The PDK used here is IHP SG13G2 with a modified .lib file: the timing, capacitance and power values were changed, while the .lef, .gds and wire RC files are unchanged. All results below are for the modified .lib, and differ from what the original PDK gives.

$ cat config.mk
export PLATFORM = ihp-sg13g2
export DESIGN_NAME = sprite_compositor
export DESIGN_NICKNAME = d
export VERILOG_FILES = /design/src/rtl/sprite_compositor.sv
export SDC_FILE = /design/constraint.sdc
export NUM_CORES = 1
export LEC_CHECK = 0
export BUFFER_PORTS_ARGS = -buffer_cell sg13g2_buf_1
export CAP_MARGIN = 20
export CORE_UTILIZATION = 55
export CTS_BUF_LIST = sg13g2_buf_4 sg13g2_buf_8
export DETAILED_ROUTE_END_ITERATION = 8
export GPL_TIMING_DRIVEN = 0
export LIB_FILES = /design/modified/sg13g2_stdcell_typ_1p20V_25C.lib
export MAX_ROUTING_LAYER = Metal4
export PLACE_DENSITY_LB_ADDON = 0.05
export SLEW_MARGIN = 20
export SYNTH_ARGS = -nofsm -noshare
export SYNTH_HDL_FRONTEND = slang
export SYNTH_SLANG_ARGS = --single-unit
$ cat constraint.sdc
create_clock -name clk -period 5.63 [get_ports clk]
set_clock_uncertainty 0.2 [all_clocks]
set_input_delay 0.8445 -clock clk [delete_from_list [all_inputs] [get_ports clk]]
set_output_delay 0.8445 -clock clk [all_outputs]
set_load 0.02 [all_outputs]
$ cat src/rtl/sprite_compositor.sv
// Sprite compositor: double-buffered sprite registers, fixed-priority hit test, sprite-memory
// fetch, and a transparency/background select. RGB and syncs share one 3-cycle pipeline.
module sprite_compositor #(
  parameter int          CHANNELS        = 4,
  parameter int          SPRITE_SIZE     = 32,
  parameter int          COLOR_BITS      = 3,
  parameter int          X_W             = 11,
  parameter int          Y_W             = 10,
  parameter logic [11:0] TRANSPARENT_KEY = 12'h000,
  parameter bit          SYNC_ACTIVE_LOW = 1'b1,
  localparam int         SEL_W           = (CHANNELS > 1) ? $clog2(CHANNELS) : 1,
  localparam int         LOG_S           = $clog2(SPRITE_SIZE),
  localparam int         AW              = 2 * LOG_S
) (
  input  logic                      clk,
  input  logic                      reset,
  input  logic                      video_enable,
  input  logic                      hsync_in,
  input  logic                      vsync_in,
  input  logic [X_W-1:0]            pixel_x,
  input  logic [Y_W-1:0]            pixel_y,
  input  logic                      cfg_we,
  input  logic [SEL_W-1:0]          cfg_sel,
  input  logic [X_W-1:0]            cfg_x,
  input  logic [Y_W-1:0]            cfg_y,
  input  logic                      cfg_en,
  input  logic [3*COLOR_BITS-1:0]   bg_colour,
  output logic                      mem_en,
  output logic [SEL_W-1:0]          mem_element,
  output logic [AW-1:0]             mem_address,
  input  logic [11:0]               mem_data,
  output logic [COLOR_BITS-1:0]     vga_r,
  output logic [COLOR_BITS-1:0]     vga_g,
  output logic [COLOR_BITS-1:0]     vga_b,
  output logic                      hsync_out,
  output logic                      vsync_out,
  output logic                      frame_commit
);

  localparam logic         SYNC_IDLE = SYNC_ACTIVE_LOW;
  localparam logic [X_W:0] X_SPAN    = (X_W+1)'(SPRITE_SIZE);
  localparam logic [Y_W:0] Y_SPAN    = (Y_W+1)'(SPRITE_SIZE);

  logic [X_W-1:0]      sh_x [CHANNELS];
  logic [Y_W-1:0]      sh_y [CHANNELS];
  logic [CHANNELS-1:0] sh_en;
  logic [X_W-1:0]      ac_x [CHANNELS];
  logic [Y_W-1:0]      ac_y [CHANNELS];
  logic [CHANNELS-1:0] ac_en;

  logic vs_act, vs_q, commit;

  logic [CHANNELS-1:0] hit;
  logic                any_hit;
  logic [SEL_W-1:0]    winner;
  logic [X_W:0]        px_e;
  logic [Y_W:0]        py_e;
  logic [LOG_S-1:0]    dx, dy;

  logic ve0, hit0, hs0, vs0;
  logic ve1, hit1, hs1, vs1;
  logic [3*COLOR_BITS-1:0] rgb_nxt;

  always_ff @(posedge clk or posedge reset) begin
    if (reset) begin
      for (int i = 0; i < CHANNELS; i++) begin
        sh_x[i] <= '0;
        sh_y[i] <= '0;
      end
      sh_en <= '0;
    end else if (cfg_we && (int'(cfg_sel) < CHANNELS)) begin
      sh_x[cfg_sel]  <= cfg_x;
      sh_y[cfg_sel]  <= cfg_y;
      sh_en[cfg_sel] <= cfg_en;
    end
  end

  // vs_q resets to "active" so a commit needs a real inactive->active transition after reset.
  assign vs_act = vsync_in ^ SYNC_ACTIVE_LOW;
  assign commit = vs_act & ~vs_q;

  always_ff @(posedge clk or posedge reset) begin
    if (reset) begin
      vs_q         <= 1'b1;
      frame_commit <= 1'b0;
      for (int i = 0; i < CHANNELS; i++) begin
        ac_x[i] <= '0;
        ac_y[i] <= '0;
      end
      ac_en <= '0;
    end else begin
      vs_q         <= vs_act;
      frame_commit <= commit;
      if (commit) begin
        for (int i = 0; i < CHANNELS; i++) begin
          ac_x[i] <= sh_x[i];
          ac_y[i] <= sh_y[i];
        end
        ac_en <= sh_en;
      end
    end
  end

  // One extra bit on both sides keeps sprites near the right/bottom edge clipped rather than wrapped.
  assign px_e = {1'b0, pixel_x};
  assign py_e = {1'b0, pixel_y};

  for (genvar g = 0; g < CHANNELS; g++) begin : g_hit
    logic [X_W:0] x_lo;
    logic [Y_W:0] y_lo;
    assign x_lo   = {1'b0, ac_x[g]};
    assign y_lo   = {1'b0, ac_y[g]};
    assign hit[g] = ac_en[g] && (px_e >= x_lo) && (px_e < x_lo + X_SPAN)
                             && (py_e >= y_lo) && (py_e < y_lo + Y_SPAN);
  end

  always_comb begin
    any_hit = 1'b0;
    winner  = '0;
    for (int i = CHANNELS-1; i >= 0; i--) begin
      if (hit[i]) begin
        any_hit = 1'b1;
        winner  = SEL_W'(i);
      end
    end
  end

  assign dx = LOG_S'(pixel_x - ac_x[winner]);
  assign dy = LOG_S'(pixel_y - ac_y[winner]);

  always_ff @(posedge clk or posedge reset) begin
    if (reset) begin
      mem_en      <= 1'b0;
      mem_element <= '0;
      mem_address <= '0;
      ve0         <= 1'b0;
      hit0        <= 1'b0;
      hs0         <= SYNC_IDLE;
      vs0         <= SYNC_IDLE;
    end else begin
      mem_en <= video_enable & any_hit;
      if (any_hit) begin
        mem_element <= winner;
        mem_address <= {dy, dx};
      end
      ve0  <= video_enable;
      hit0 <= any_hit;
      hs0  <= hsync_in;
      vs0  <= vsync_in;
    end
  end

  always_ff @(posedge clk or posedge reset) begin
    if (reset) begin
      ve1  <= 1'b0;
      hit1 <= 1'b0;
      hs1  <= SYNC_IDLE;
      vs1  <= SYNC_IDLE;
    end else begin
      ve1  <= ve0;
      hit1 <= hit0;
      hs1  <= hs0;
      vs1  <= vs0;
    end
  end

  // A transparent winner shows background; lower-priority sprites are never fetched.
  always_comb begin
    rgb_nxt = '0;
    if (ve1) begin
      if (hit1 && (mem_data != TRANSPARENT_KEY))
        rgb_nxt = {mem_data[11 -: COLOR_BITS], mem_data[7 -: COLOR_BITS], mem_data[3 -: COLOR_BITS]};
      else
        rgb_nxt = bg_colour;
    end
  end

  always_ff @(posedge clk or posedge reset) begin
    if (reset) begin
      vga_r     <= '0;
      vga_g     <= '0;
      vga_b     <= '0;
      hsync_out <= SYNC_IDLE;
      vsync_out <= SYNC_IDLE;
    end else begin
      {vga_r, vga_g, vga_b} <= rgb_nxt;
      hsync_out             <= hs1;
      vsync_out             <= vs1;
    end
  end

endmodule
$ cat ihp-sg13g2_excerpts/config.mk
# From ihp-sg13g2/config.mk (excerpt)
# The design's config.mk overrides what is set with ?=.
export DONT_USE_CELLS += \
sg13g2_lgcp_1 \
sg13g2_sighold \
sg13g2_slgcp_1 \
sg13g2_dfrbp_2
export CORE_MARGIN ?= 17.5
export PLACE_DENSITY ?= 0.65
export MIN_ROUTING_LAYER    ?= Metal2
export MAX_ROUTING_LAYER    ?= Metal5
$ cat ihp-sg13g2_excerpts/tech.lef
# From ihp-sg13g2/lef/sg13g2_tech.lef (excerpt)
LAYER Metal1
  TYPE ROUTING ;
  DIRECTION HORIZONTAL ;
  PITCH 0.42 ;
  WIDTH 0.16 ;
END Metal1
LAYER Metal2
  TYPE ROUTING ;
  DIRECTION VERTICAL ;
  PITCH 0.48 ;
  WIDTH 0.20 ;
END Metal2
LAYER Metal3
  TYPE ROUTING ;
  DIRECTION HORIZONTAL ;
  PITCH 0.42 ;
  WIDTH 0.20 ;
END Metal3
LAYER Metal4
  TYPE ROUTING ;
  DIRECTION VERTICAL ;
  PITCH 0.48 ;
  WIDTH 0.20 ;
END Metal4
LAYER Metal5
  TYPE ROUTING ;
  DIRECTION HORIZONTAL ;
  PITCH 0.42 ;
  WIDTH 0.20 ;
END Metal5
# From ihp-sg13g2/lef/sg13g2_stdcell.lef (excerpt)
SITE CoreSite
  CLASS CORE ;
  SIZE 0.48 BY 3.78 ;
END CoreSite
$ cat ihp-sg13g2_excerpts/setRC.tcl
# From ihp-sg13g2/setRC.tcl (excerpt)
# Resistance in kohm and capacitance in pF, per um of wire. Final timing uses extracted values instead.
set_layer_rc -layer Metal2 -resistance 2.53519E-03 -capacitance 1.69121E-04
set_layer_rc -layer Metal3 -resistance 1.54329E-03 -capacitance 1.82832E-04
set_layer_rc -layer Metal4 -resistance 6.31424E-04 -capacitance 1.66454E-04
set_layer_rc -layer Metal5 -resistance 6.84051E-04 -capacitance 8.57431E-05
set_wire_rc -signal -resistance 2.07259E-03 -capacitance 1.73072E-04
set_wire_rc -clock -resistance 2.48603E-03 -capacitance 1.44812E-04
$ cat ihp-sg13g2_excerpts/modified/cells.lib
/* modified .lib: these are not the original PDK's values */
/* Excerpt of the modified library that the flow read. Cells: for some kinds of gate, the type with
   the most total area after synthesis of the first run. It also covers part of the worst setup path
   after synthesis of the first run. Delay tables are given for some arcs of that path, cut to the
   rows and columns near its slews and loads. Where several tables fit an arc's edges, the slowest
   sets its delay; tables that set no delay on this path are left out. The other tables are samples,
   cut to their first index points. Other cells, attributes and tables are omitted. */
/* /design/modified/sg13g2_stdcell_typ_1p20V_25C.lib (modified) */
library (sg13g2_stdcell_typ_1p20V_25C) {
  delay_model : table_lookup;
  capacitive_load_unit (1,pf);
  leakage_power_unit : "1pW";
  time_unit : "1ns";
  voltage_unit : "1V";
  nom_voltage : 1.2;
  power_lut_template (POWER_7x7ds1) {
    variable_1 : input_transition_time;
    variable_2 : total_output_net_capacitance;
  }
  lu_table_template (TIMING_DELAY_7x7ds1) {
    variable_1 : input_net_transition;
    variable_2 : total_output_net_capacitance;
  }
  power_lut_template (passive_POWER_7x1ds1) {
    variable_1 : input_transition_time;
  }
  cell (sg13g2_a221oi_1) {
    area : 14.5152;
    cell_leakage_power : 113.656;
    pin (Y) {
      direction : "output";
      function : "!((A1*A2)+(B1*B2)+C1)";
      timing () {
        related_pin : "A2";
        timing_sense : negative_unate;
        timing_type : combinational;
        when : "(A1 * B1 * !B2 * !C1)";
        cell_rise (TIMING_DELAY_7x7ds1) {
          index_1 ("0.0186, 0.0966, 0.174");
          index_2 ("0.001, 0.0234");
          values ( \
            "0.073545, 0.197333", \
            "0.0923106, 0.216878", \
            "0.105059, 0.231398" \
          );
        }
      }
    }
    pin (A1) {
      direction : "input";
      capacitance : 0.00237324;
    }
    pin (A2) {
      direction : "input";
      capacitance : 0.00240198;
    }
    pin (B1) {
      direction : "input";
      capacitance : 0.00233962;
    }
    pin (B2) {
      direction : "input";
      capacitance : 0.00241647;
    }
    pin (C1) {
      direction : "input";
      capacitance : 0.00228472;
    }
  }
  cell (sg13g2_and2_1) {
    area : 9.072;
    cell_leakage_power : 66.0528;
    pin (X) {
      direction : "output";
      function : "(A*B)";
    }
    pin (A) {
      direction : "input";
      capacitance : 0.00272054;
    }
    pin (B) {
      direction : "input";
      capacitance : 0.00271365;
    }
  }
  cell (sg13g2_and3_1) {
    area : 12.7008;
    pin (X) {
      direction : "output";
      function : "(A*B*C)";
      timing () {
        related_pin : "B";
        timing_sense : positive_unate;
        timing_type : combinational;
        cell_rise (TIMING_DELAY_7x7ds1) {
          index_1 ("0.174, 0.3294");
          index_2 ("0.001, 0.0234");
          values ( \
            "0.120519, 0.182023", \
            "0.147356, 0.211319" \
          );
        }
      }
    }
    pin (A) {
      direction : "input";
      capacitance : 0.00271322;
    }
    pin (B) {
      direction : "input";
      capacitance : 0.00269042;
    }
    pin (C) {
      direction : "input";
      capacitance : 0.00269905;
    }
  }
  cell (sg13g2_buf_1) {
    area : 7.2576;
    cell_leakage_power : 98.1821;
    pin (X) {
      direction : "output";
      function : "A";
    }
    pin (A) {
      direction : "input";
      capacitance : 0.00190125;
    }
  }
  cell (sg13g2_buf_2) {
    area : 9.072;
    pin (X) {
      direction : "output";
      function : "A";
      timing () {
        related_pin : "A";
        timing_sense : positive_unate;
        timing_type : combinational;
        cell_rise (TIMING_DELAY_7x7ds1) {
          index_1 ("0.0186, 0.0966");
          index_2 ("0.001, 0.0468");
          values ( \
            "0.0476581, 0.107272", \
            "0.0794821, 0.140015" \
          );
        }
      }
    }
    pin (A) {
      direction : "input";
      capacitance : 0.00220018;
    }
  }
  cell (sg13g2_dfrbpq_1) {
    area : 48.9888;
    cell_leakage_power : 357.361;
    pin (Q) {
      direction : "output";
      function : "IQ";
      timing () {
        related_pin : "CLK";
        timing_sense : non_unate;
        timing_type : rising_edge;
        cell_rise (TIMING_DELAY_7x7ds1) {
          index_1 ("0.0186, 0.0966");
          index_2 ("0.001, 0.0234, 0.039");
          values ( \
            "0.114108, 0.161736, 0.193357", \
            "0.141535, 0.189582, 0.221288" \
          );
        }
      }
    }
    pin (CLK) {
      direction : "input";
      capacitance : 0.00227114;
      internal_power () {
        rise_power (passive_POWER_7x1ds1) {
          index_1 ("0.0186, 0.0966, 0.174");
          values ( \
            "0.00718042, 0.00692933, 0.00694648" \
          );
        }
      }
    }
    pin (D) {
      direction : "input";
      capacitance : 0.00116409;
    }
    pin (RESET_B) {
      direction : "input";
      capacitance : 0.00417106;
    }
    ff (IQ,IQN) {
      clear : "RESET_B'";
      clocked_on : "CLK";
      next_state : "D";
    }
  }
  cell (sg13g2_inv_1) {
    area : 5.4432;
    cell_leakage_power : 44.1022;
    pin (Y) {
      direction : "output";
      function : "!(A)";
      timing () {
        related_pin : "A";
        timing_sense : negative_unate;
        timing_type : combinational;
        cell_rise (TIMING_DELAY_7x7ds1) {
          index_1 ("0.0186, 0.0966");
          index_2 ("0.001, 0.0234, 0.039");
          values ( \
            "0.0121332, 0.0500892, 0.0756008", \
            "0.0235017, 0.0751536, 0.101682" \
          );
        }
      }
    }
    pin (A) {
      direction : "input";
      capacitance : 0.00226529;
    }
  }
  cell (sg13g2_mux2_1) {
    area : 18.144;
    cell_leakage_power : 229.095;
    pin (X) {
      direction : "output";
      function : "(!S*A0)+(S*A1)";
      timing () {
        related_pin : "A0";
        timing_sense : positive_unate;
        timing_type : combinational;
        cell_rise (TIMING_DELAY_7x7ds1) {
          index_1 ("0.0186, 0.0966, 0.174");
          index_2 ("0.001, 0.0234");
          values ( \
            "0.0427694, 0.0810001", \
            "0.0619949, 0.100406", \
            "0.0750777, 0.113972" \
          );
        }
      }
      internal_power () {
        related_pin : "S";
        rise_power (POWER_7x7ds1) {
          index_1 ("0.0186, 0.0966, 0.174");
          index_2 ("0.001, 0.0234");
          values ( \
            "0.00889523, 0.00926822", \
            "0.00880572, 0.0091598", \
            "0.00877515, 0.00905984" \
          );
        }
      }
    }
    pin (A0) {
      direction : "input";
      capacitance : 0.00300299;
    }
    pin (A1) {
      direction : "input";
      capacitance : 0.00311538;
    }
    pin (S) {
      direction : "input";
      capacitance : 0.00545433;
    }
  }
  cell (sg13g2_nand2_1) {
    area : 7.2576;
    cell_leakage_power : 51.1847;
    pin (Y) {
      direction : "output";
      function : "!(A*B)";
    }
    pin (A) {
      direction : "input";
      capacitance : 0.00256848;
    }
    pin (B) {
      direction : "input";
      capacitance : 0.00265053;
    }
  }
  cell (sg13g2_nand3b_1) {
    area : 12.7008;
    pin (Y) {
      direction : "output";
      function : "!(!A_N*B*C)";
      timing () {
        related_pin : "B";
        timing_sense : negative_unate;
        timing_type : combinational;
        cell_rise (TIMING_DELAY_7x7ds1) {
          index_1 ("0.0186, 0.0966");
          index_2 ("0.001, 0.0234");
          values ( \
            "0.0274258, 0.0876505", \
            "0.053615, 0.128414" \
          );
        }
      }
    }
    pin (A_N) {
      direction : "input";
      capacitance : 0.00197808;
    }
    pin (B) {
      direction : "input";
      capacitance : 0.00264605;
    }
    pin (C) {
      direction : "input";
      capacitance : 0.00266096;
    }
  }
  cell (sg13g2_nor2_1) {
    area : 7.2576;
    cell_leakage_power : 44.7787;
    pin (Y) {
      direction : "output";
      function : "!(A+B)";
    }
    pin (A) {
      direction : "input";
      capacitance : 0.00343597;
    }
    pin (B) {
      direction : "input";
      capacitance : 0.00329854;
    }
  }
  cell (sg13g2_nor4_2) {
    area : 21.7728;
    pin (Y) {
      direction : "output";
      function : "!(A+B+C+D)";
      timing () {
        related_pin : "C";
        timing_sense : negative_unate;
        timing_type : combinational;
        cell_rise (TIMING_DELAY_7x7ds1) {
          index_1 ("0.0186, 0.0966, 0.174");
          index_2 ("0.001, 0.0468, 0.078");
          values ( \
            "0.0768513, 0.307865, 0.462796", \
            "0.0967386, 0.329808, 0.485208", \
            "0.110107, 0.35021, 0.505811" \
          );
        }
      }
    }
    pin (A) {
      direction : "input";
      capacitance : 0.00650753;
    }
    pin (B) {
      direction : "input";
      capacitance : 0.00646039;
    }
    pin (C) {
      direction : "input";
      capacitance : 0.00640943;
    }
    pin (D) {
      direction : "input";
      capacitance : 0.00625339;
    }
  }
  cell (sg13g2_o21ai_1) {
    area : 9.072;
    cell_leakage_power : 83.5824;
    pin (Y) {
      direction : "output";
      function : "!((A1+A2)*B1)";
      timing () {
        related_pin : "A2";
        timing_sense : negative_unate;
        timing_type : combinational;
        cell_fall (TIMING_DELAY_7x7ds1) {
          index_1 ("0.0186, 0.0966, 0.174");
          index_2 ("0.001, 0.0234, 0.039");
          values ( \
            "0.0200544, 0.0681732, 0.100909", \
            "0.0319085, 0.0860579, 0.119216", \
            "0.0383884, 0.100803, 0.135533" \
          );
        }
      }
      internal_power () {
        related_pin : "B1";
        rise_power (POWER_7x7ds1) {
          index_1 ("0.0186, 0.0966");
          index_2 ("0.001, 0.0234");
          values ( \
            "0.00113925, 0.00148473", \
            "0.00103608, 0.00132595" \
          );
        }
      }
    }
    pin (A1) {
      direction : "input";
      capacitance : 0.00337155;
    }
    pin (A2) {
      direction : "input";
      capacitance : 0.0033406;
    }
    pin (B1) {
      direction : "input";
      capacitance : 0.00320963;
    }
  }
  cell (sg13g2_or4_1) {
    area : 14.5152;
    cell_leakage_power : 95.5639;
    pin (X) {
      direction : "output";
      function : "(A+B+C+D)";
      timing () {
        related_pin : "A";
        timing_sense : positive_unate;
        timing_type : combinational;
        cell_rise (TIMING_DELAY_7x7ds1) {
          index_1 ("0.0186, 0.0966, 0.174");
          index_2 ("0.001, 0.0234");
          values ( \
            "0.0344505, 0.0699674", \
            "0.0564213, 0.0918602", \
            "0.0716035, 0.107672" \
          );
        }
      }
    }
    pin (A) {
      direction : "input";
      capacitance : 0.00222555;
    }
    pin (B) {
      direction : "input";
      capacitance : 0.00214755;
    }
    pin (C) {
      direction : "input";
      capacitance : 0.00211938;
    }
    pin (D) {
      direction : "input";
      capacitance : 0.00204877;
    }
  }
  cell (sg13g2_xnor2_1) {
    area : 14.5152;
    cell_leakage_power : 149.971;
    pin (Y) {
      direction : "output";
      function : "!(A^B)";
      timing () {
        related_pin : "A";
        timing_sense : non_unate;
        timing_type : combinational;
        cell_rise (TIMING_DELAY_7x7ds1) {
          index_1 ("0.0186, 0.0966, 0.174");
          index_2 ("0.001, 0.0234, 0.039");
          values ( \
            "0.0326377, 0.111849, 0.165808", \
            "0.0491627, 0.13115, 0.185327", \
            "0.0594283, 0.14782, 0.202466" \
          );
        }
      }
    }
    pin (A) {
      direction : "input";
      capacitance : 0.00640884;
    }
    pin (B) {
      direction : "input";
      capacitance : 0.00580067;
    }
  }
}
Results with the modified .lib:
# Cells and area after synthesis of the first run, for the excerpt's cell types
# synth_cells_by_type
cell_type,n,area_um2
dfrbpq_1,210,10287.6
mux2_1,147,2667.2
o21ai_1,121,1097.7
nand2_1,104,754.8
a221oi_1,40,580.6
buf_1,73,529.8
nor2_1,59,428.2
xnor2_1,28,406.4
inv_1,67,364.7
buf_2,20,181.4
nand3b_1,14,177.8
and2_1,19,172.4
and3_1,7,88.9
or4_1,6,87.1
nor4_2,1,21.8
other types (26),353,3785.5
total,1269,21631.9

# Cell delays on the worst setup path before layout of the first run
# OpenSTA, ideal clock, no wires.
# synth_launch
kind,input to register
input_arrival_ns,0.8445
# synth_arcs
cell_type,arc,edge_in_out,input_transition_ns,fanout,output_load_pF,cell_delay_ns
buf_2,A->X,rise->rise,0.0000,5,0.0124,0.0549
nor2b_1,B_N->Y,rise->rise,0.0310,1,0.0065,0.0919
nor3_2,C->Y,rise->fall,0.0618,4,0.0101,0.0396
a221oi_1,A2->Y,fall->rise,0.0365,1,0.0027,0.0874
and4_1,D->X,rise->rise,0.0654,1,0.0028,0.1288
nand4_1,C->Y,rise->fall,0.0301,3,0.0105,0.1494
nor4_2,C->Y,fall->rise,0.1432,6,0.0184,0.1951
and3_1,B->X,rise->rise,0.1860,1,0.0035,0.1296
o21ai_1,A2->Y,rise->fall,0.0297,2,0.0051,0.0307
nand3b_1,B->Y,fall->rise,0.0264,2,0.0085,0.0508
nor2_2,B->Y,rise->fall,0.0632,4,0.0139,0.0448
a221oi_1,B2->Y,fall->rise,0.0311,1,0.0028,0.0793
nand4_1,D->Y,rise->fall,0.0651,1,0.0030,0.1074
buf_4,A->X,fall->fall,0.0693,4,0.0131,0.0810
a221oi_1,A1->Y,fall->rise,0.0229,1,0.0028,0.0770
nand3_1,B->Y,rise->fall,0.0662,1,0.0012,0.0660
# synth_capture
arrival_ns,2.2581
required_ns,5.3392
slack_ns,3.0811

Results with the modified .lib:
==> summary.md, run 1 <==
| Metric | Value |
|---|---|
| Run status | finished, violations left |
| Violations in the final reports | hold timing |
| Routing usage on Metal4 | 0.265% |
| Dominant cells by area after synthesis | dfrbpq_1, mux2_1, o21ai_1 |
| Placement row count | 52 |
| Syn Inst Count | 1269 |
| Xor and xnor area share after synthesis | 2.28% |
| Count of boundary I/O pins | 97 |
| RSZ-0062 raised after global routing | false |
| Clock H-tree levels | 2 |
| Initial cell density of the core | 55.7% |
| Tap Cells | 0 |
| Net count of the mapped netlist | 1341 |
| Worst setup slack before clock tree synthesis | 2.28 ns |
| Metal2 Track Usage GR | 26.1% |
| Portion of synthesized cell area occupied by the leading cell type | 47.6% |
| Fraction of the mapped netlist area in compound gates | 12.3% |
| Post-detailed-route DRC marker count | 0 |
| Combinational family with the most area after synthesis | simple AND/OR/NAND/NOR gates |
| Highest clock rate | 324 MHz |
| Post-detailed-placement half-perimeter wirelength | 38200 um |
| Min Clock Period, post-route | 3.08 ns |
| Hold Vio Cnt, Final | 1 |
| Startpoint of the worst setup timing path | pixel_x[10] |
| CTS tree | done |
| Data required time at the worst endpoint | 5.56 ns |
| Power per cell area | 138 nW/um^2 |
| Worst Hold Slack | -0.000156 ns |
| Library cell with the largest summed area after synthesis | dfrbpq_1 |
| Share of synthesized area occupied by flip-flops and latches | 47.6% |
| Slew at the pin closest to its max-slew limit | 0.379 ns |
| Reg-to-reg critical path startpoint | ac_x[28] |
| Largest net degree at the start of global routing | 9 |
| Min-delay worst type | reg -> reg |
| Worst Slack Setup Final | 2.55 ns |
| Global-route wire length before repair | 72800 um |
| Critical Path Sink Type | flip-flop |
| Clock edge transition at the registers on the reported setup and hold paths | 0.03 ns |
| Count of final max-slew check failures | 0 |
| Static Leak | 0.758 uW |
| Capture endpoint of the worst hold path | ac_y[24] |
| Max-cap violations | 0 |
| Start point of the worst min-delay path | sh_y[24] |
| Commonest non-fill, non-tap cells in the layout | buf_1, dfrbpq_1, mux2_1 |
| Synthesis-stage register bit count | 210 |
| Crit Path Max Fanout | 8 |
| Number of sinks handled by clock tree synthesis | 210 |
| Final #Nets | 1562 |
| Number of buffers created by CTS | 32 |
| Crit path kind | in -> reg |
| Most used flip-flop cell after synthesis | dfrbpq_1 |
| R2R Path End | mem_address[9] |
| Final cycle utilization of the critical path | 54.8% |
| Metal3 layer usage reported by global route | 20.4% |
| Number of max-fanout violations in the final report | 0 |
| Share of synthesized area spent on multiplexers | 13.1% |
| WL final | 48300 um |
| Routed vias/inst | 6.71 |
| Die span in x | 233 um |
| Post-CTS setup repair buffer count | 0 |
| Antenna-violating nets left | 0 |
| Area growth from synthesis to layout | 10.6% |
| Crit path DAT | 3.01 ns |
| Total number of vias | 10000 |
| Max-slew headroom | 84.9% |
| Most heavily used metal layer in global routing | Metal2 |
| Synth warnings | 1 |
| Clock latency at the later pin of the worst-skew pair | 0.22 ns |
| Routed wirelength normalized by instance count | 32.4 um |
| Number of cells on the worst hold path | 2 |
| Total setup violations reported at the end of the flow | 0 |
| Buffer levels on the longest clock path | 3 |
| Area of the placeable core | 38900 sq um |
| Routability Congestion | 0.598 |
| Antenna violations before repair | 0 |
| Most common cell after layout, fill and taps aside | buf_1 |
| PortBufs | 83 |
| Overflow after GRT | 0 |
| Root Buffer | buf_8 |
| Die span in y | 233 um |
| CTS-repair resized insts | 0 |
| Worst IR drop on VDD | 2.78 mV |
| Setup total negative slack | 0 ns |
| Area of the die | 54400 sq um |
| Via count of the first global-routing pass | 10300 |
| Distinct cell type count of the synthesized netlist | 41 |
| Reg2reg setup slack | 3.19 ns |
| Share of post-route cells with drive strength above 1 | 5.76% |
| Worst Reg-to-Reg Cells | 21 |
| Synthesized area per cell | 17.0 sq um |
| Number of DRC violations after detailed-routing iteration 0 | 623 |
| Synth Cell Area | 21600 sq um |
| Launching element type of the critical path | primary input |
| Simple-gate share of the synthesized area | 18.3% |
| Antenna diodes | 0 |
| All-layer global routing usage | 16.0% |
| Post-CTS Hold Buffers | 13 |
| Initial DRT Pass Iterations | 4 |
-- critical path, stage by stage --
cell and delay, ns:
buf_1 0.08, buf_4 0.09, buf_1 0.13, nor2b_1 0.09, nand3b_1 0.17, nor4_1 0.15
nand2_1 0.09, o21ai_1 0.09, nand4_1 0.16, buf_4 0.10, buf_1 0.11, buf_1 0.09
buf_1 0.11, a21oi_1 0.07, a221oi_1 0.07, nor2b_1 0.08, a221oi_1 0.09, nand4_1 0.13
buf_4 0.09, a221oi_1 0.09, nand3_1 0.08
-- metrics by stage --
stage	hold slack (ns)	area [sq um]	power, uW	utilization (%)	std cells
6_report	-0.000156	23900	3300	61.5	1492
5_1_grt	0.00793	23900	3480	61.5	1492
4_1_cts	0.00162	23900	3290	61.5	1492
3_5_place_dp	-0.0658	22900	2640	58.9	1443
3_3_place_gp	-0.0674	22200	2600	57.2	1352
2_1_floorplan	-0.0676	21600	2360	-	1269
-- worst max-delay path by stage --
stage                endpoint  cells after the start
6_report       mem_address[4]                     21
5_1_grt        mem_address[4]                     21
4_1_cts        mem_address[4]                     21
3_5_place_dp   mem_address[4]                     21
3_3_place_gp         vga_b[2]                      2
2_1_floorplan        ac_en[0]                      1
-- final cells by class --
| type | count | area, sq um |
|---|---|---|
| timing repair buffer | 187 | 1480 |
| multi-input combinational | 881 | 9960 |
| buffer | 109 | 1010 |
| fill | 2015 | 14900 |
| inverter | 69 | 379 |
| clock inverter | 2 | 12.7 |
| clock buffer | 34 | 802 |
| sequential | 210 | 10300 |
-- metal layers --
layer | wire (um) | vias up
Metal3 | 24000 | 259
Metal2 | 22600 | 4679
Metal4 | 1660 | 0
Metal1 | - | 5073
Metal5 | 0 | -
-- sequential cells by signal, summed over array words and instances, names as in the netlist, 2 cells and up --
signal       cells
vga_g            3
sh_x            44
sh_en            4
sh_y            40
ac_en            4
vga_r            3
vga_b            3
ac_y            40
ac_x            44
mem_address     10
mem_element      2
-- cell families (layout without fill, tap and decap cells) --
kind of cell,Yosys count,in the layout
AND/OR/NAND/NOR,437,437
buffers and inverters,178,401
multiplexers,152,152
AO/OA/AOI/OAI,258,258
flip-flops,210,210
XOR/XNOR,34,34
-- report_power, final --
part           internal (uW)  total (uW)  switching [uW]
combinational            414         967             553
clock                    304         639             335
sequential              1580        1690             117
total                   2290        3300            1000
-- synthesized netlist by cell type (7+ instances only) --
| library cell | number |
|---|---|
| buf_4 | 14 |
| nand3_1 | 33 |
| buf_1 | 73 |
| nor4_1 | 13 |
| buf_2 | 20 |
| o21ai_1 | 121 |
| nor3_1 | 19 |
| nand4_1 | 29 |
| a221oi_1 | 40 |
| a21o_1 | 13 |
| and4_1 | 8 |
| mux2_1 | 147 |
| dfrbpq_1 | 210 |
| inv_1 | 67 |
| nor2b_1 | 46 |
| and2_1 | 19 |
| nand2b_1 | 59 |
| and3_1 | 7 |
| nand2_1 | 104 |
| a21oi_1 | 52 |
| nor2_1 | 59 |
| xnor2_1 | 28 |
| nand3b_1 | 14 |
| a22oi_1 | 31 |
No activity file was read; power rests on OpenSTA's default activity.
==> inputs of run 2 (changes only) <==
clock period = 2.9 ns   (was 5.63 ns; I/O delays follow)
Results with the modified .lib:
==> summary.md, run 2 (same netlist as run 1, synthesis figures left out) <==
| Metric | Value |
|---|---|
| Final core area utilization | 61.5% (unchanged) |
| Slew at the pin closest to its max-slew limit | 0.378 ns (-0.000155 ns) |
| Number of max-fanout violations in the final report | 0 (unchanged) |
| Placed cell areas | 22900 sq um (unchanged) |
| Crit path kind | in -> reg |
| Routed length on Metal4 | 1770 um (+6.4%) |
| Overflow after GRT | 0 (unchanged) |
| Reg2reg setup slack | 0.45 ns (-2.74 ns) |
| Sequence of cells on the critical path | buf_1 > buf_4 > buf_1 > nor2b_1 > nand3b_1 > nor4_1 > nand2_1 > o21ai_1 > nand4_1 > buf_4 > buf_1 > buf_1 > buf_1 > inv_1 > o21ai_1 > buf_2 > mux4_1 > xor2_1 > nor2_1 > a221oi_1 > nand3_1 |
| Area growth from synthesis to layout | 10.6% (unchanged) |
| Worst setup endpoint | mem_address[4] |
| Final cell count without fillers | 1492 (unchanged) |
| Number of sinks handled by clock tree synthesis | 210 (unchanged) |
| Worst path slowest cell | nand3b_1 |
| Highest clock rate | 371 MHz |
| Static Leak | 0.758 uW (about the same) |
| Crit path DAT | 2.62 ns (-0.39 ns) |
| Post-detailed-placement half-perimeter wirelength | 38200 um (unchanged) |
| Post-CTS setup repair buffer count | 0 (unchanged) |
| CTS-repair resized insts | 0 (unchanged) |
| Number of DRC violations after detailed-routing iteration 0 | 629 (+0.96%) |
| Data required time at the worst endpoint | 2.83 ns (-2.73 ns) |
| Max-cap violations | 0 (unchanged) |
| Commonest non-fill, non-tap cells in the layout | buf_1, dfrbpq_1, mux2_1 |
| FILL cells | 2015 (unchanged) |
| Worst path most repeated cell | buf_1 |
| Die span in x | 233 um (unchanged) |
| PortBufs | 83 (unchanged) |
| Worst Hold Slack | -0.000983 ns (-0.000827 ns) |
| Worst IR drop on VDD | 5.41 mV (+95%) |
| Most common cell after layout, fill and taps aside | buf_1 |
| WL final | 48300 um (+0.13%) |
| Critical path depth | 21 (unchanged) |
| Area of the die | 54400 sq um (unchanged) |
| Highest layer used for signal routing | Metal4 |
| Crit Path Max Fanout | 8 (unchanged) |
| Area of the placeable core | 38900 sq um (unchanged) |
| Worst path top cell family by delay | buffers and inverters |
| Count of final max-slew check failures | 0 (unchanged) |
| Die span in y | 233 um (unchanged) |
| Max-slew headroom | 84.9% (about the same) |
| CP bufs+invs | 9 (+1) |
| Final #Nets | 1562 (unchanged) |
| Clock H-tree levels | 2 (unchanged) |
| Largest registers | ac_x (44), sh_x (44) |
| Power per cell area | 268 nW/um^2 (+94%) |
| Routed vias/inst | 6.71 (about the same) |
| Routability Congestion | 0.598 (unchanged) |
| Metal2 wire length | 22500 um (-0.24%) |
| Startpoint of the worst setup timing path | pixel_x[10] |
| Worst Reg-to-Reg Cells | 21 (unchanged) |
| Placement row count | 52 (unchanged) |
| Root Buffer | buf_8 |
| Critical Path Sink Type | flip-flop |
| Buffer levels on the longest clock path | 3 (unchanged) |
| Via count of the first global-routing pass | 10300 (unchanged) |
| CTS tree | done |
| Largest net degree at the start of global routing | 9 (unchanged) |
| All-layer global routing usage | 16.0% (unchanged) |
| Metal3 Wirelength | 24100 um (about the same) |
| Routed wirelength normalized by instance count | 32.4 um (+0.13%) |
| Initial DRT Pass Iterations | 4 (unchanged) |
| Cell count after placement | 1443 (unchanged) |
| Global-route wire length before repair | 72800 um (unchanged) |
| Hold Vio Cnt, Final | 1 (unchanged) |
| Antenna violations before repair | 0 (unchanged) |
| Antenna diodes | 0 (unchanged) |
| Total number of vias | 10000 (+0.050%) |
| Share of post-route cells with drive strength above 1 | 5.76% (unchanged) |
| Total setup violations reported at the end of the flow | 0 (unchanged) |
| Post-detailed-route DRC marker count | 0 (unchanged) |
| Min-delay worst type | reg -> reg |
| Initial cell density of the core | 55.7% (unchanged) |
| R2R Path End | mem_address[9] |
| Crit path largest cell delay | 0.17 ns (about the same) |
| Number of buffers created by CTS | 32 (unchanged) |
| Launching element type of the critical path | primary input |
| Run status | finished, violations left |
| RSZ-0062 raised after global routing | false |
| Violations in the final reports | hold timing |
| Clock edge transition at the registers on the reported setup and hold paths | 0.03 ns (about the same) |
| Final cycle utilization of the critical path | 92.9% |
| Min Clock Period, post-route | 2.70 ns |
| Reg-to-reg critical path startpoint | ac_x[28] |
| Tap Cells | 0 (unchanged) |
| Antenna-violating nets left | 0 (unchanged) |
| Post-Layout Inst Area | 23900 sq um (unchanged) |
| Clock latency at the later pin of the worst-skew pair | 0.22 ns (about the same) |
| Count of boundary I/O pins | 97 (unchanged) |
run 2: cell counts in the layout (fill, tap and decap cells not counted):
Identical to the previous run, type by type.
run 2: worst min path at each step:
| stage | start | end | cells past startpoint | slack, ns |
|---|---|---|---|---|
| floorplan | hit0 | hit1 | 0 | -0.07 |
| global placement | hit0 | hit1 | 0 | -0.07 |
| detailed placement | hit0 | hit1 | 0 | -0.07 |
| CTS | sh_y[10] | ac_y[10] | 2 | 0.002 |
| global route | sh_y[13] | ac_y[13] | 1 | 0.008 |
| finish | sh_y[24] | ac_y[24] | 2 | -0.001 |
run 2: layout make-up:
cell class                 instances  area (sq um)  share of cell area (%)
timing repair buffer             187          1480                    6.17
multi-input combinational        881          9960                    41.6
inverter                          69           379                    1.59
clock buffer                      34           802                    3.35
clock inverter                     2          12.7                  0.0531
buffer                           109          1010                    4.20
sequential                       210         10300                    43.0
run 2: per-layer routing:
metal   vias to the layer above  global-route usage, %
Metal1                     5074                      -
Metal2                     4663                   26.1
Metal3                      279                   20.4
Metal4                        0                  0.265
Metal5                        -                      -
run 2: stage by stage:
| step | total power, uW | setup TNS [ns] | setup WS, ns |
|---|---|---|---|
| global placement | 5060 | -71.43 | -0.432 |
| global route | 6760 | 0 | 0.00816 |
| floorplan | 4590 | 0 | 0.452 |
| detailed placement | 5120 | -0.0788 | -0.0405 |
| finish | 6410 | 0 | 0.205 |
| CTS | 6390 | 0 | 0.190 |
run 2: worst reg2reg max path, stage by stage, from the launching register on:
cell and delay (ns):
dfrbpq_1 0.12, buf_1 0.06, buf_1 0.14, nand2b_1 0.11, and3_1 0.10, buf_1 0.09
nand4_1 0.13, nand3_1 0.06, nor2_1 0.06, nand4_1 0.08, buf_4 0.09, buf_1 0.13
buf_1 0.11, buf_1 0.14, inv_1 0.03, o21ai_1 0.04, buf_2 0.15, mux4_1 0.15
xnor2_1 0.13, nor2_1 0.06, a221oi_1 0.10, nand3_1 0.08
run 2: repair_timing:
item                                    CTS  global route
endpoints found under the hold margin    13             0
hold buffers                             13             0
endpoints found under the setup margin    0             1
run 2: report_power, final:
group | switching [uW] | internal, uW
clock | 651 | 590
combinational | 1070 | 804
sequential | 228 | 3060
==> inputs of run 3 (changes only) <==
CORE_ASPECT_RATIO = 0.6   (was unset)
GPL_TIMING_DRIVEN = unset   (was 0)
clock period = 3.06 ns   (was 2.9 ns; I/O delays follow)
Results with the modified .lib:
==> summary.md, run 3 (same netlist as run 1, synthesis figures left out) <==
| Metric | Value |
|---|---|
| Run status | finished, violations left |
| Violations in the final reports | hold timing |
| Antenna-violating nets left | 0 (unchanged) |
| Overflow after GRT | 0 (unchanged) |
| Most common cell after layout, fill and taps aside | dfrbpq_1 |
| Clock latency at the later pin of the worst-skew pair | 0.23 ns (about the same) |
| Critical Path Sink Type | flip-flop |
| Total setup violations reported at the end of the flow | 0 (unchanged) |
| Commonest non-fill, non-tap cells in the layout | dfrbpq_1, buf_1, mux2_1 |
| Static Leak | 0.768 uW (+1.4%) |
| Hold Vio Cnt, Final | 4 (+3) |
| Max-cap violations | 0 (unchanged) |
| Worst setup slack before clock tree synthesis | 0.351 ns (+0.392 ns) |
| Final #Nets | 1480 (-5.2%) |
| Worst Reg-to-Reg Cells | 14 (-33%) |
| Number of max-fanout violations in the final report | 0 (unchanged) |
| Initial cell density of the core | 56.0% (+0.38 points) |
| Area of the die | 54900 sq um (+0.83%) |
| Placed cell areas | 22100 sq um (-3.4%) |
| Reg2reg setup slack | 0.74 ns (+0.29 ns) |
| Root Buffer | buf_8 |
| Routed vias/inst | 6.71 (about the same) |
| Post-Layout Inst Area | 23100 sq um (-3.6%) |
| Clock H-tree levels | 2 (unchanged) |
| Initial DRT Pass Iterations | 5 (+1) |
| Crit path kind | in -> reg |
| R2R Path End | mem_address[4] |
| Total number of vias | 9459 (-5.6%) |
| Tap Cells | 0 (unchanged) |
| Area growth from synthesis to layout | 6.61% |
| Global-route wire length before repair | 68600 um (-5.8%) |
| Min Clock Period, post-route | 2.52 ns |
| Post-detailed-route DRC marker count | 0 (unchanged) |
| Post-detailed-placement half-perimeter wirelength | 34800 um (-8.8%) |
| Final cycle utilization of the critical path | 82.3% |
| Setup total negative slack | 0 ns (unchanged) |
| Post-CTS Hold Buffers | 8 (-5) |
| Number of DRC violations after detailed-routing iteration 0 | 428 (-32%) |
| PortBufs | 96 (+16%) |
| Antenna diodes | 0 (unchanged) |
| Clock edge transition at the registers on the reported setup and hold paths | 0.03 ns (about the same) |
| WL final | 43800 um (-9.4%) |
| RSZ-0062 raised after global routing | false |
| Capture endpoint of the worst hold path | ac_y[23] |
| Launching element type of the critical path | primary input |
| Data required time at the worst endpoint | 2.99 ns (+0.16 ns) |
| Slew at the pin closest to its max-slew limit | 0.733 ns (+0.355 ns) |
| Routability Congestion | 0.661 (+11%) |
| Number of buffers created by CTS | 32 (unchanged) |
| Share of post-route cells with drive strength above 1 | 3.69% (-2.1 points) |
| Number of cells on the worst hold path | 2 (unchanged) |
| CTS-repair resized insts | 0 (unchanged) |
| Post-CTS setup repair buffer count | 0 (unchanged) |
| Max-slew headroom | 70.7% (-14 points) |
| Die span in x | 291 um (+25%) |
| Crit path DAT | 2.45 ns (-0.17 ns) |
| Placement row count | 40 (-23%) |
| Antenna violations before repair | 0 (unchanged) |
| Largest registers | ac_x (44), sh_x (44) |
| Total power after layout | 5960 uW (-6.9%) |
| Worst Hold Slack | -0.00768 ns (-0.00670 ns) |
| Worst Slack Setup Final | 0.540 ns (+0.336 ns) |
| Start point of the worst min-delay path | sh_y[23] |
| Buffer levels on the longest clock path | 3 (unchanged) |
| Count of boundary I/O pins | 97 (unchanged) |
| Routed wirelength normalized by instance count | 31.1 um (-4.0%) |
| Worst IR drop on VDD | 6.07 mV (+12%) |
| Power per cell area | 259 nW/um^2 (-3.5%) |
| Highest clock rate | 397 MHz |
| Number of sinks handled by clock tree synthesis | 210 (unchanged) |
| Min-delay worst type | reg -> reg |
| Via count of the first global-routing pass | 10300 (+0.71%) |
| Area of the placeable core | 38600 sq um (-0.67%) |
| Count of final max-slew check failures | 0 (unchanged) |
| Reg-to-reg critical path startpoint | ac_x[19] |
| All-layer global routing usage | 14.3% (-1.7 points) |
| Crit Path Max Fanout | 8 (unchanged) |
| Die span in y | 189 um (-19%) |
| CTS tree | done |
| Largest net degree at the start of global routing | 9 (unchanged) |
==> run 3: cell types whose count changed in the layout (fill, tap and decap cells not counted) <==
cell / previous run / this run
buf_1: 247 / 202
buf_16: 2 / 0
buf_2: 20 / 3
buf_4: 14 / 0
buf_8: 34 / 33
dlygate4sd3_1: 13 / 9
inv_2: 3 / 2
inv_4: 0 / 1
==> run 3: cell type report <==
class                           instances  area, sq um
Fill cell                            2036        15500
Sequential cell                       210        10300
Multi-Input combinational cell        881         9960
Timing Repair Buffer                  214         1640
Clock buffer                           33          778
Inverter                               69          379
Clock inverter                          2         16.3
==> run 3: power breakdown <==
group / total (uW) / switching (uW) / internal [uW]
clock: 1160 / 617 / 544
combinational: 1560 / 874 / 684
sequential: 3240 / 342 / 2900
==> run 3: worst max-delay path: stages <==
cell      delay [ns]
buf_1           0.13
buf_1           0.15
nor2b_1         0.13
nor3_2          0.05
a221oi_1        0.10
and4_1          0.15
nand4_1         0.19
nor4_2          0.29
and3_1          0.15
o21ai_1         0.04
nand3b_1        0.06
nor2_2          0.06
a221oi_1        0.09
nand4_1         0.21
a221oi_1        0.12
nand3_1         0.07
==> run 3: metrics by stage <==
stage | instances | util, %
2_1_floorplan | 1269 | -
3_3_place_gp | 1365 | 57.3
3_5_place_dp | 1365 | 57.3
4_1_cts | 1408 | 59.7
5_1_grt | 1409 | 59.7
6_report | 1409 | 59.7
==> run 3: how the worst max path moves through the flow <==
stage	start	end	slack (ns)	depth (start not counted)
floorplan	reset	ac_en[0]	0.59	1
global placement	pixel_x[8]	mem_address[4]	0.46	16
detailed placement	pixel_x[8]	mem_address[4]	0.35	16
CTS	pixel_x[8]	mem_address[4]	0.60	16
global route	pixel_x[8]	mem_address[4]	0.40	16
finish	pixel_x[8]	mem_address[4]	0.54	16
==> run 3: layer usage <==
metal,vias to the layer above,wire length [um],track usage [%]
Metal5,-,0,-
Metal4,0,704,0
Metal3,148,23700,20.4
Metal2,4420,19400,21.0
Metal1,4891,-,-
